[src/rtl/jk_excite_seq.sv]
// jk_excite_seq: steps a negedge JK flip-flop bank through a programmed state table and verifies each arrival
module jk_excite_seq #(
  parameter int WIDTH = 4,
  parameter int DEPTH = 8,
  localparam int AW = $clog2(DEPTH)
) (
  input  logic             clk,
  input  logic             rst,
  input  logic             wr_en,
  input  logic [AW-1:0]    wr_addr,
  input  logic [WIDTH-1:0] wr_data,
  input  logic [AW-1:0]    len,
  input  logic             loop,
  input  logic             start,
  input  logic             abort,
  input  logic [WIDTH-1:0] q_fb,
  output logic [WIDTH-1:0] j,
  output logic [WIDTH-1:0] k,
  output logic             busy,
  output logic             done,
  output logic             err,
  output logic [AW-1:0]    step_idx
);
  typedef enum logic [2:0] {IDLE, DRIVE, CHECK, FIN, FAIL} state_t;
  state_t state, state_n;
  logic [WIDTH-1:0] tbl [DEPTH];
  logic [WIDTH-1:0] target, j_n, k_n;
  logic [AW-1:0] len_q, len_n, step_n;
  logic loop_q, loop_n, busy_n, done_n, err_n;
  assign target = tbl[step_idx];
  always_ff @(posedge clk or posedge rst)
    if (rst) tbl <= '{default: '0};
    else if (wr_en && !busy) tbl[wr_addr] <= wr_data;
  always_comb begin
    state_n = state;
    j_n = '0;
    k_n = '0;
    busy_n = busy;
    done_n = done;
    err_n = err;
    step_n = step_idx;
    len_n = len_q;
    loop_n = loop_q;
    if (abort) begin
      state_n = IDLE;
      busy_n = 1'b0;
      step_n = '0;
    end else begin
      case (state)
        IDLE, FIN, FAIL:
          if (start) begin
            state_n = DRIVE;
            len_n = len;
            loop_n = loop;
            step_n = '0;
            done_n = 1'b0;
            err_n = 1'b0;
            busy_n = 1'b1;
          end
        DRIVE: begin
          // set only the bits that must change; toggle is never issued
          j_n = ~q_fb & target;
          k_n = q_fb & ~target;
          state_n = CHECK;
        end
        CHECK:
          if (q_fb != target) begin
            err_n = 1'b1;
            busy_n = 1'b0;
            state_n = FAIL;
          end else if (step_idx != len_q) begin
            step_n = step_idx + 1'b1;
            state_n = DRIVE;
          end else if (loop_q) begin
            step_n = '0;
            state_n = DRIVE;
          end else begin
            done_n = 1'b1;
            busy_n = 1'b0;
            state_n = FIN;
          end
        default: state_n = IDLE;
      endcase
    end
  end
  always_ff @(posedge clk or posedge rst)
    if (rst) begin
      state <= IDLE;
      j <= '0;
      k <= '0;
      busy <= 1'b0;
      done <= 1'b0;
      err <= 1'b0;
      step_idx <= '0;
      len_q <= '0;
      loop_q <= 1'b0;
    end else begin
      state <= state_n;
      j <= j_n;
      k <= k_n;
      busy <= busy_n;
      done <= done_n;
      err <= err_n;
      step_idx <= step_n;
      len_q <= len_n;
      loop_q <= loop_n;
    end
endmodule

[config.mk]
export PLATFORM = ihp-sg13g2
export DESIGN_NAME = jk_excite_seq
export DESIGN_NICKNAME = d
export VERILOG_FILES = /design/src/rtl/jk_excite_seq.sv
export SDC_FILE = /design/constraint.sdc
export NUM_CORES = 1
export LEC_CHECK = 0
export ABC_AREA = 1
export BUFFER_PORTS_ARGS = -buffer_cell sg13g2_buf_2
export CAP_MARGIN = 0
export CORE_MARGIN = 20
export CORE_UTILIZATION = 35
export CTS_CLUSTER_DIAMETER = 100
export DETAILED_ROUTE_END_ITERATION = 12
export SLEW_MARGIN = 15
export SYNTH_ARGS = -nofsm -noshare
export SYNTH_HDL_FRONTEND = slang
export SYNTH_SLANG_ARGS = --single-unit
[constraint.sdc]
create_clock -name clk -period 1.5 [get_ports clk]
set_clock_uncertainty 0.15 [all_clocks]
set_input_delay 0.075 -clock clk [delete_from_list [all_inputs] [get_ports clk]]
set_output_delay 0.075 -clock clk [all_outputs]
set_load 0.03 [all_outputs]
Word level (Yosys, flattened, before mapping)
Index checks and enable logic that the tools add are counted.
{"block": "totals", "regBits": 53}
{"block": "op_classes", "eq_ne": 16, "muxes": 35, "n_addsub": 1, "reduce_logical": 12, "n_lt_le_gt_ge": 3, "n_bitwise": 7}
{"op": "$bwmux W32", "count": 1}
{"op": "$mux W4", "count": 7}
{"op": "$mux W3", "count": 8}
{"op": "$bmux W4 S3", "count": 1}
{"op": "$demux W4 S3", "count": 1}
{"op": "$ne A4 B4 Y1 const B", "count": 3}
{"op": "$reduce_and A4 Y1", "count": 3}
{"op": "$mux W1", "count": 10}
{"op": "$ne A2 B2 Y1 const B", "count": 5}
{"op": "$pmux W3 S3", "count": 1}
{"op": "$and A4 B4 Y4", "count": 2}
{"op": "$ge A4 B4 Y1 const B", "count": 2}
{"op": "$not A3 Y4", "count": 2}
{"op": "$not A4 Y4", "count": 2}
{"op": "$eq A3 B2 Y1 const B", "count": 2}
{"op": "$ne A3 B3 Y1 const B", "count": 2}
{"op": "$pmux W1 S2", "count": 3}
{"op": "$pmux W3 S2", "count": 1}
{"op": "$reduce_and A6 Y1", "count": 1}
{"op": "$lt A4 B1 Y1 const B", "count": 1}
{"op": "$mux W2", "count": 2}
{"op": "$ne A4 B4 Y1", "count": 1}
{"op": "$add A3 B1 Y3 const B", "count": 1}
{"op": "$eq A3 B1 Y1 const B", "count": 1}
{"op": "10 further kinds", "count": 11}

Longest topological paths before layout
Gate-level depths: netlist of the first run.
{"block": "depth", "depth_word": 8, "ltp_mapped": 15, "ltp_nobuf": 15}

Worst setup path before layout of the first run
Ideal clock, no wire load.
{"block": "synth_timing", "path_kind": "reg-to-reg", "start": "register step_idx[0]", "end": "register step_idx[0]", "arrival_ns": 1.137, "required_time_ns": 1.231, "slack_ns": 0.094, "path_stages_with_launch": 14, "synth_period_minus_slack_ns": 1.406, "n_path_buf": 2, "cell_sequence": "dfrbpq_1 > buf_16 > buf_16 > nand2_2 > nand3_1 > nand3_1 > nand3_1 > nand2_1 > nor2_2 > nand2_2 > nand2_2 > nand2_2 > nand2_1 > nand2_1"}
{"block": "synth_between", "elab_chain_len": 7}
{"item": "start: declaration", "line_no": "22", "source": "output logic [AW-1:0] step_idx"}
{"item": "start signal: assignment", "line_no": "104", "source": "step_idx <= step_n;"}
{"item": "$not A3 Y4 (not written as such)", "line_no": "30", "source": "assign target = tbl[step_idx];"}
{"item": "$bmux W4 S3", "line_no": "30"}
{"item": "$mux W4 (not written as such) (2 in series)", "line_no": "30"}
{"item": "$ne A4 B4 Y1", "line_no": "67", "source": "if (q_fb != target) begin"}
{"item": "$ne A3 B3 Y1 (no line)"}
{"item": "$reduce_and A4 Y1 (no line)"}
Several ways; a longest one is shown, not always the timed one. The select of a mux whose other input is x is not followed.
A chain may end at the register's enable or synchronous reset.

Worst setup path in the final report of the first run
{"block": "layout_timing", "start": "register step_idx[0]", "end": "register step_idx[2]"}
Same word-level chain as after synthesis.

==> results_dict.tcl, run 1 <==
set metrics [dict create \
    run_status "finished clean" \
    taps 0 \
    dr_wl_metal3_mm 4.043 \
    yosysMostFrequentCell "nand2_1" \
    synth_top_cells_by_count "nand2_1 (61), dfrbpq_1 (53), nor2_1 (32)" \
    synth-seq-cells 53 \
    grt_pass1_vias 2357 \
    max_freq_mhz 689.6 \
    nNetsFinal 417 \
    core_area_mm2 0.01339 \
    ant_nets 0 \
    rsz0062_at_grt "yes" \
    dp_hpwl_mm 6.821 \
    worstPathArrival_ns 1.42 \
    start_util 0.3664 \
    p_per_area_mw_per_mm2 746.9 \
    yosys.area.top_type "dfrbpq_1" \
    port-buffer-count 33 \
    synth_warnings 1 \
    ir_drop_mv 13.00 \
    clkSlewWorstSetupHoldPaths_ns 0.05 \
    n_antenna_cell 0 \
    routed_wl_mm 8.913 \
    worstHoldPathType "primary input to async pin" \
    die_area_mm2 0.02509 \
    die_w_um 158.4 \
    drive_gt1_frac 0.2487 \
    syn_area_per_cell_um2 15.53 \
    clkPwrFrac 0.121 \
    placed_cells 363 \
    tritoncts "done" \
    ys_seq_area_frac 0.5292 \
    use_metal2 0.1217 \
    num-fill-cells 834 \
    ff2ff_setup_slack_ns 0.05 \
    fin_crit_ns 1.450 \
    synth_cells 316 \
    start_kind "flip-flop" \
    worst_pin_slew_ns 0.3040 \
    cp_max_fo 8 \
    post_synth_num_cell_types 24 \
    htree_num_levels 3 \
    drt_iter0_drc 81 \
    drt_drc_violations_left 0 \
    synth.area.top_cells "dfrbpq_1 (53%), nand2_1 (9.0%), nand3_1 (5.7%), o21ai_1 (5.0%), nor2_1 (4.7%)" \
    slowest_delay_ns 0.24 \
    grt_max_degree 9 \
    dr.pass1.iters 4 \
    netlist.area_leader.share 0.5292 \
    routed_via_density 5.814 \
    antenna_found_initial 0 \
    grt-busiest-layer "Metal2" \
    wl_per_cell_um 22.39 \
    grt_overflow 0 \
    metal4_usage 0.0009251 \
    grt_use_metal3 0.08388 \
    wl_metal2_mm 4.597 \
    cts.root.buffer_cell "buf_4" \
    internal-power_uw 3283 \
    ff2ff_path_depth 15 \
    synth_ff_type "dfrbpq_1" \
    p_seq_frac 0.632 \
    metal4WireLength_um 273 \
    cp-end-kind "flip-flop" \
    grtUsageTotal 0.05060 \
    cts_buffer_depth 2 \
    numCtsBuffers 9 \
    gp_congestion 0.4738 \
    drv_cap 0 \
    drv_fanout 0 \
    routed-via-count 2314 \
    area_growth_pct 18.49 \
    post-route-util 0.4341 \
    multiInputGateArea_mm2 0.001981 \
    slowest_stage "dfrbpq_2" \
    clk-insertion-delay-late_ns 0.24 \
    switching_share 0.2437 \
    synth_fp_nets 336 \
    switching_power_uw 1058 \
    setup_viol 0 \
    p_comb_frac 0.248 \
    required_ns 1.47 \
    slew_viol_final 0 \
    final_cells 398 \
    path_cells "buf_2 > nor2_2 > inv_2 > nor2b_2 > nor2_1 > nand2_2 > nand2_2 > nand2_2 > nand2_2 > nor2_2 > nand2_2 > nand2_2 > nand2_2 > nand2_1 > nand2_1" \
    syn_area_mm2 0.004906 \
    cts.sinks 53 \
    min_period_over_period 0.9668 \
    finalHoldViolCount 0 \
    grt_pass1_wl_mm 14.12 \
    cpMostUsedCell "nand2_2" \
    num_rows 30 \
    setup.worst_path.class "flip-flop to flip-flop" \
    seqCellArea_mm2 0.002602 \
    num_io_pins 34 \
    p_leak_uw 0.5021 \
    max_slew_margin 0.8788 \
    die-height_um 158.4 \
    r2r-start "step_idx[0]" \
    regToRegEndpoint "step_idx[2]" \
    tns_ns 0 \
]
per-stage QoR:
step / instance area (µm²) / hold WS [ns] / power (µW) / setup slack (ns)
3_5_place_dp: 5229 / 0.1031 / 3721 / -0.07656
2_1_floorplan: 4906 / 0.01623 / 3473 / 0.09407
5_1_grt: 5813 / 0.05170 / 4571 / -0.04736
3_3_place_gp: 5229 / 0.09236 / 3704 / -0.01909
6_report: 5813 / 0.04886 / 4342 / 0.04983
4_1_cts: 5648 / 0.03821 / 4268 / 0.02309
cell usage in the layout (no fill, tap or decap), drive strengths merged, types with 3 or more instances in the layout:
cell	count
nor3	7
inv	38
nor2	36
nand2b	9
nand3	31
dlygate4sd3	16
xor2	3
nor2b	7
mux2	3
nand2	72
a21oi	21
o21ai	27
dfrbpq	53
buf	73
cells by family (layout without fill, tap and decap cells):
kind of cell,Yosys count,in the layout,share of synthesized area
buf+inv,45,127,0.07951
flops,53,53,0.5292
mux,3,3,0.01109
compound gates,48,48,0.09209
xor+xnor,4,4,0.01183
simple gates,163,163,0.2763
what timing repair did:
item                       CTS  global route
resized for setup            4            23
hold endpoints to repair    22             0
pin swaps                    0             8
hold buffers                16             0
setup buffers                0             7
setup endpoints to repair    7            11
final cells by class:
type / instances / area share
Sequential cell: 53 / 0.4476
Clock buffer: 9 / 0.02247
Clock inverter: 3 / 0.002809
Inverter: 35 / 0.03589
Multi-Input combinational cell: 218 / 0.3408
Timing Repair Buffer: 80 / 0.1504
power by group through the flow:
stage / clock [µW] / sequential, µW / combinational [µW]
after floorplan: 0 / 2750 / 728
after global placement: 0 / 2770 / 930
after detailed placement: 0 / 2780 / 942
after CTS: 540 / 2750 / 976
after global routing: 590 / 2780 / 1200
final: 523 / 2740 / 1080
critical path, delay by kind of cell (launching register included):
kind	cells	cell delay [ns]
flip-flops	1	0.24
buffers and inverters	2	0.17
AND/OR/NAND/NOR	13	0.79
layer usage:
layer,up-vias,share of wire
Metal1,1217,-
Metal2,1051,0.52
Metal3,46,0.45
Metal4,0,0.031
Metal5,-,0
how the worst max path moves through the flow:
stage	start	to	slack [ns]	depth (start not counted)
after floorplan	step_idx[0]	step_idx[0]	0.09	13
after global placement	step_idx[1]	step_idx[2]	-0.02	14
after detailed placement	step_idx[1]	step_idx[1]	-0.08	14
after CTS	state[0]	len_q[0]	0.02	10
after global routing	step_idx[0]	step_idx[2]	-0.05	14
final	step_idx[0]	step_idx[2]	0.05	15
state kept, by name, summed over array words and instances (netlist names):
register and count:
j 4, loop_q 1, tbl 32, err 1, step_idx 3, k 4
busy 1, done 1, state 3, len_q 3
(Power assumes the default switching activity.)
==> run 2, diff against run 1 <==
- PLACE_DENSITY_LB_ADDON: default -> 0.15
==> run 2 against run 1 <==
Effect of this change: first-iteration DRC count increased by 25%; largest cell class unchanged; clock power hardly changed; largest power group unchanged; via count shrank 1.6%; global-route usage grew 0.13 points; die area did not move; flip-flop and latch count unchanged; count of clock-buffer cells in the layout unchanged; critical path depth down 1.
==> results_dict.tcl, run 2 (same netlist as run 1, synthesis figures left out) <==
set metrics [dict create \
    grtUsageTotal 0.05185 \
    antenna_found_initial 0 \
    drive_gt1_frac 0.2113 \
    ant_nets 0 \
    fin_crit_ns 1.446 \
    htree_num_levels 3 \
    drv_cap 0 \
    num_rows 30 \
    finalPower_uw 4339 \
    use_metal2 0.1212 \
    drv_fanout 0 \
    r2r-start "step_idx[1]" \
    tritoncts "done" \
    worstHoldPathType "primary input to flip-flop" \
    setup.worst_path.class "flip-flop to flip-flop" \
    port-buffer-count 33 \
    metal4_usage 0 \
    grt_max_degree 9 \
    endpoint "err" \
    routed_wl_mm 9.214 \
    grt_pass1_wl_mm 14.38 \
    numCtsBuffers 9 \
    clkSlewWorstSetupHoldPaths_ns 0.05 \
    dp_hpwl_mm 7.244 \
    p_per_area_mw_per_mm2 743.0 \
    drt_iter0_drc 101 \
    dr.pass1.iters 4 \
    area_growth_pct 19.05 \
    slew_viol_final 0 \
    worst_pin_slew_ns 0.3023 \
    cts.root.buffer_cell "buf_4" \
    worstPathArrival_ns 1.42 \
    die_area_mm2 0.02509 \
    nNetsFinal 426 \
    drt_drc_violations_left 0 \
    finalHoldViolCount 0 \
    top_register "tbl" \
    taps 0 \
    gp_congestion 0.4792 \
    wl_per_cell_um 22.64 \
    placed_cells 370 \
    rsz0062_at_grt "yes" \
    cts_buffer_depth 2 \
    grt-busiest-layer "Metal2" \
    mostFrequentLayoutCells "nand2_1 (54), dfrbpq_1 (50), buf_2 (35)" \
    regToRegEndpoint "err" \
    crit_path_start "step_idx[1]" \
    p_leak_uw 0.4949 \
    max_slew_margin 0.8794 \
    max_freq_mhz 691.4 \
    reg_top3 "tbl: 32 flops, j: 4 flops, k: 4 flops" \
    ff2ff_setup_slack_ns 0.05 \
    setup_viol 0 \
    grt_pass1_vias 2400 \
    largest_reg_flops 32 \
    num_io_pins 34 \
    grt_overflow 0 \
    cp-end-kind "flip-flop" \
    cts.sinks 53 \
    routed-via-count 2277 \
    die-height_um 158.4 \
    grt_use_metal3 0.08946 \
    start_util 0.3664 \
    final_common_cell "nand2_1" \
    run_status "finished clean" \
    cp_max_fo 8 \
    min_period_over_period 0.9642 \
    ff2ff_path_depth 14 \
    n_antenna_cell 0 \
    fin_area_mm2 0.005841 \
    die_w_um 158.4 \
    ir_drop_mv 9.280 \
    place_area_mm2 0.005271 \
    core_area_mm2 0.01339 \
    final_cells 407 \
    routed_via_density 5.595 \
    clk-insertion-delay-late_ns 0.24 \
    start_kind "flip-flop" \
    required_ns 1.47 \
]
run 2: cell types whose count changed in the layout (fill, tap and decap cells not counted), moves of 2 or more:
| cell | change |
|---|---|
| nor2_1 | +2 |
| nor2b_1 | +4 |
| nor2_2 | -2 |
| buf_1 | +12 |
| nand2_1 | +2 |
| nor2b_2 | -4 |
| nand2_2 | -2 |
| buf_2 | -3 |
run 2: worst max-delay path, cell delays in order, from the launching register on:
cell and delay, ns:
dfrbpq_2 0.23, inv_4 0.06, nor2_2 0.09, buf_1 0.10, a21oi_1 0.07, nand3_1 0.07, nand2_1 0.08, nand2_2 0.05
nand2_2 0.05, nor2_2 0.09, buf_1 0.09, nand3_1 0.08, nand2b_1 0.06, nand2_1 0.05, nand2_1 0.03
run 2: timing repair:
action,4_1_cts,5_1_grt
resized for setup,1,16
pin swaps,0,11
setup endpoints to repair,3,12
cloned,0,0
hold endpoints to repair,22,0
setup buffers,0,8
hold buffers,17,0
run 2: cell type report:
cell class	count	area, µm²
Sequential cell	53	2602
Clock inverter	3	16.33
Fill cell	859	7550
Clock buffer	9	130.6
Inverter	35	219.5
Multi-Input combinational cell	218	1945
Timing Repair Buffer	89	927.2
run 2: through the flow:
stage                     setup WS (ns)  setup TNS (ns)    util  hold WS (ns)
after floorplan                 0.09407               0       -       0.01623
after global placement          0.03436               0  0.3936       0.09468
after detailed placement       0.007972               0  0.3936       0.09808
after CTS                       0.02190               0  0.4255       0.05359
after global routing           -0.07180         -0.4278  0.4362       0.07363
final                           0.05372               0  0.4362       0.06105
run 2: routing by layer:
layer	vias to the layer above	wire [µm]
Metal3	27	4322
Metal2	1009	4729
Metal1	1241	-
Metal4	0	162
Metal5	-	0
run 2: worst min path at each step:
stage | start | end | slack, ns | cells after the start
final | wr_addr[0] | tbl[27] | 0.06 | 5
after global routing | wr_en | tbl[27] | 0.07 | 5
after CTS | wr_addr[0] | tbl[27] | 0.05 | 5
after detailed placement | q_fb[3] | k[3] | 0.1 | 3
after global placement | loop | loop_q | 0.09 | 3
after floorplan | q_fb[0] | k[0] | 0.02 | 2
run 2: power breakdown:
| part | switching, µW | internal, µW |
|---|---|---|
| sequential | 174 | 2560 |
| combinational | 586 | 496 |
| clock | 297 | 227 |
==> run 3, diff against run 2 <==
- CAP_MARGIN: 0 -> default
- CELL_PAD_IN_SITES_DETAIL_PLACEMENT: default -> 0
- CELL_PAD_IN_SITES_GLOBAL_PLACEMENT: default -> 2
- SKIP_LAST_GASP: default -> 1
==> run 3 against run 2 <==
Effect of this change: via count barely moved; flip-flop and latch count is the same; global-route usage is 0.28 points higher; clock power about the same; first-iteration DRC count is 37% lower; sequential share of layout area shrank 0.82 points; largest cell class unchanged.
==> results_dict.tcl, run 3 (same netlist as run 1, synthesis figures left out) <==
set metrics [dict create \
    run_status "finished clean" \
    dr_wl_metal3_mm 4.562 \
    gp_congestion 0.4843 \
    grt_max_degree 9 \
    setup_viol 0 \
    hold_ws_ns 0.06653 \
    reg_top3 "tbl: 32 flops, j: 4 flops, k: 4 flops" \
    routed-via-count 2275 \
    min_period_over_period 0.9648 \
    drv_cap 0 \
    cp_max_fo 7 \
    num-fill-cells 858 \
    max_slew_margin 0.8739 \
    rsz0062_at_grt "yes" \
    num_rows 30 \
    wl_per_cell_um 22.97 \
    grt_pass1_wl_mm 14.88 \
    finalHoldViolCount 0 \
    path_cells "buf_8 > buf_1 > a21oi_2 > o21ai_1 > nand2_2 > nand3_1 > nand2_1 > nor2_2 > nand2_2 > nand2_2 > nand2_2 > nand2_1 > nand2_1" \
    die_area_mm2 0.02509 \
    routed_wl_mm 9.580 \
    clk-insertion-delay-late_ns 0.24 \
    fin_ws_ns 0.05283 \
    cts.root.buffer_cell "buf_4" \
    tritoncts "done" \
    drv_fanout 0 \
    grt_overflow 0 \
    wl_metal2_mm 4.853 \
    num_io_pins 34 \
    seqCellArea_mm2 0.002602 \
    setup.worst_path.class "flip-flop to flip-flop" \
    drt_iter0_drc 64 \
    clkSlewWorstSetupHoldPaths_ns 0.05 \
    drive_gt1_frac 0.2254 \
    dp_hpwl_mm 7.526 \
    drt_drc_violations_left 0 \
    fin_crit_ns 1.447 \
    grtUsageTotal 0.05465 \
    port-buffer-count 33 \
    die_w_um 158.4 \
    numCtsBuffers 9 \
    required_ns 1.48 \
    largest_reg_flops 32 \
    ant_nets 0 \
    routed_via_density 5.456 \
    metal4WireLength_um 165 \
    nNetsFinal 436 \
    core_area_mm2 0.01339 \
    worstHoldPathType "primary input to flip-flop" \
    n_antenna_cell 0 \
    dp_slack_ns -0.04665 \
    cpMostUsedCell "nand2_2" \
    taps 0 \
    mostFrequentLayoutCells "nand2_1 (52), dfrbpq_1 (50), buf_1 (38)" \
    area_growth_pct 21.26 \
    htree_num_levels 3 \
    ir_drop_mv 12.87 \
    worstPathArrival_ns 1.42 \
    start_util 0.3664 \
    grt_pass1_vias 2390 \
    die-height_um 158.4 \
    slew_viol_final 0 \
    final_common_cell "nand2_1" \
    worst_pin_slew_ns 0.3161 \
    max_freq_mhz 691.0 \
    slowest_stage "dfrbpq_2" \
    cts_buffer_depth 2 \
    start_kind "flip-flop" \
    slowest_delay_ns 0.26 \
    cts.sinks 53 \
    top_register "tbl" \
    p_per_area_mw_per_mm2 737.6 \
    cp-end-kind "flip-flop" \
    finalPower_uw 4388 \
    antenna_found_initial 0 \
    dr.pass1.iters 4 \
    multiInputGateArea_mm2 0.001958 \
    p_leak_uw 0.4900 \
]
## run 3: cell count changes in the layout (fill, tap and decap cells not counted), moves of 2 or more
cell / before / now
buf_1: 32 / 38
buf_2: 35 / 37
buf_8: 3 / 5
nand2_1: 54 / 52
nand2_2: 18 / 20
## run 3: area by class of cell
cell class                 count  share of cell area
sequential                    53              0.4373
multi-input combinational    218              0.3291
timing repair buffer          99              0.1738
inverter                      35             0.03507
clock buffer                   9             0.02196
clock inverter                 3            0.002745
## run 3: report_power, final
group          total (µW)  switching (µW)  internal, µW
registers            2750             186          2560
logic                1120             592           525
clock network         525             298           227
## run 3: what timing repair did
item                                    4_1_cts  5_1_grt
resized for setup                             2       17
setup buffers                                 0       12
hold endpoints to repair                     21        0
pin swaps                                     0       13
endpoints found under the setup margin        9       11
hold buffers                                 16        0
## run 3: per-layer routing
layer	share of wire	global-route usage	vias up
Metal1	-	-	1254
Metal3	0.48	0.09419	19
Metal4	0.017	0.002220	0
Metal5	0	0	-
Metal2	0.51	0.1256	1002
## run 3: path summary, 6_finish.rpt
check                           slack [ns]  cells after the start           to         from
worst max-delay path                  0.05                     13  step_idx[0]  step_idx[0]
worst min-delay path                  0.07                      5      tbl[25]   wr_addr[0]
worst max register to register        0.05                     13  step_idx[0]  step_idx[0]
worst min register to register        0.14                      2         done         done
max in group asynchronous             0.83                      4       tbl[2]          rst
min in group asynchronous             0.11                      2     len_q[2]          rst
## run 3: stage by stage
step	std cells	cell area, µm²	utilization	TNS (ns)
floorplan	316	4906	-	0
finish	417	5949	0.4443	0
CTS	405	5770	0.4309	0
detailed placement	377	5358	0.4001	-0.2205
global placement	377	5358	0.4001	-0.01659
global route	417	5949	0.4443	-0.4001
## run 3: worst max-delay path: cells and delay by family, from the launching register on
| kind | cells | cell delay (ns) |
|---|---|---|
| AO/OA/AOI/OAI | 2 | 0.12 |
| buffers and inverters | 2 | 0.19 |
| AND/OR/NAND/NOR | 9 | 0.62 |
| flip-flops | 1 | 0.26 |
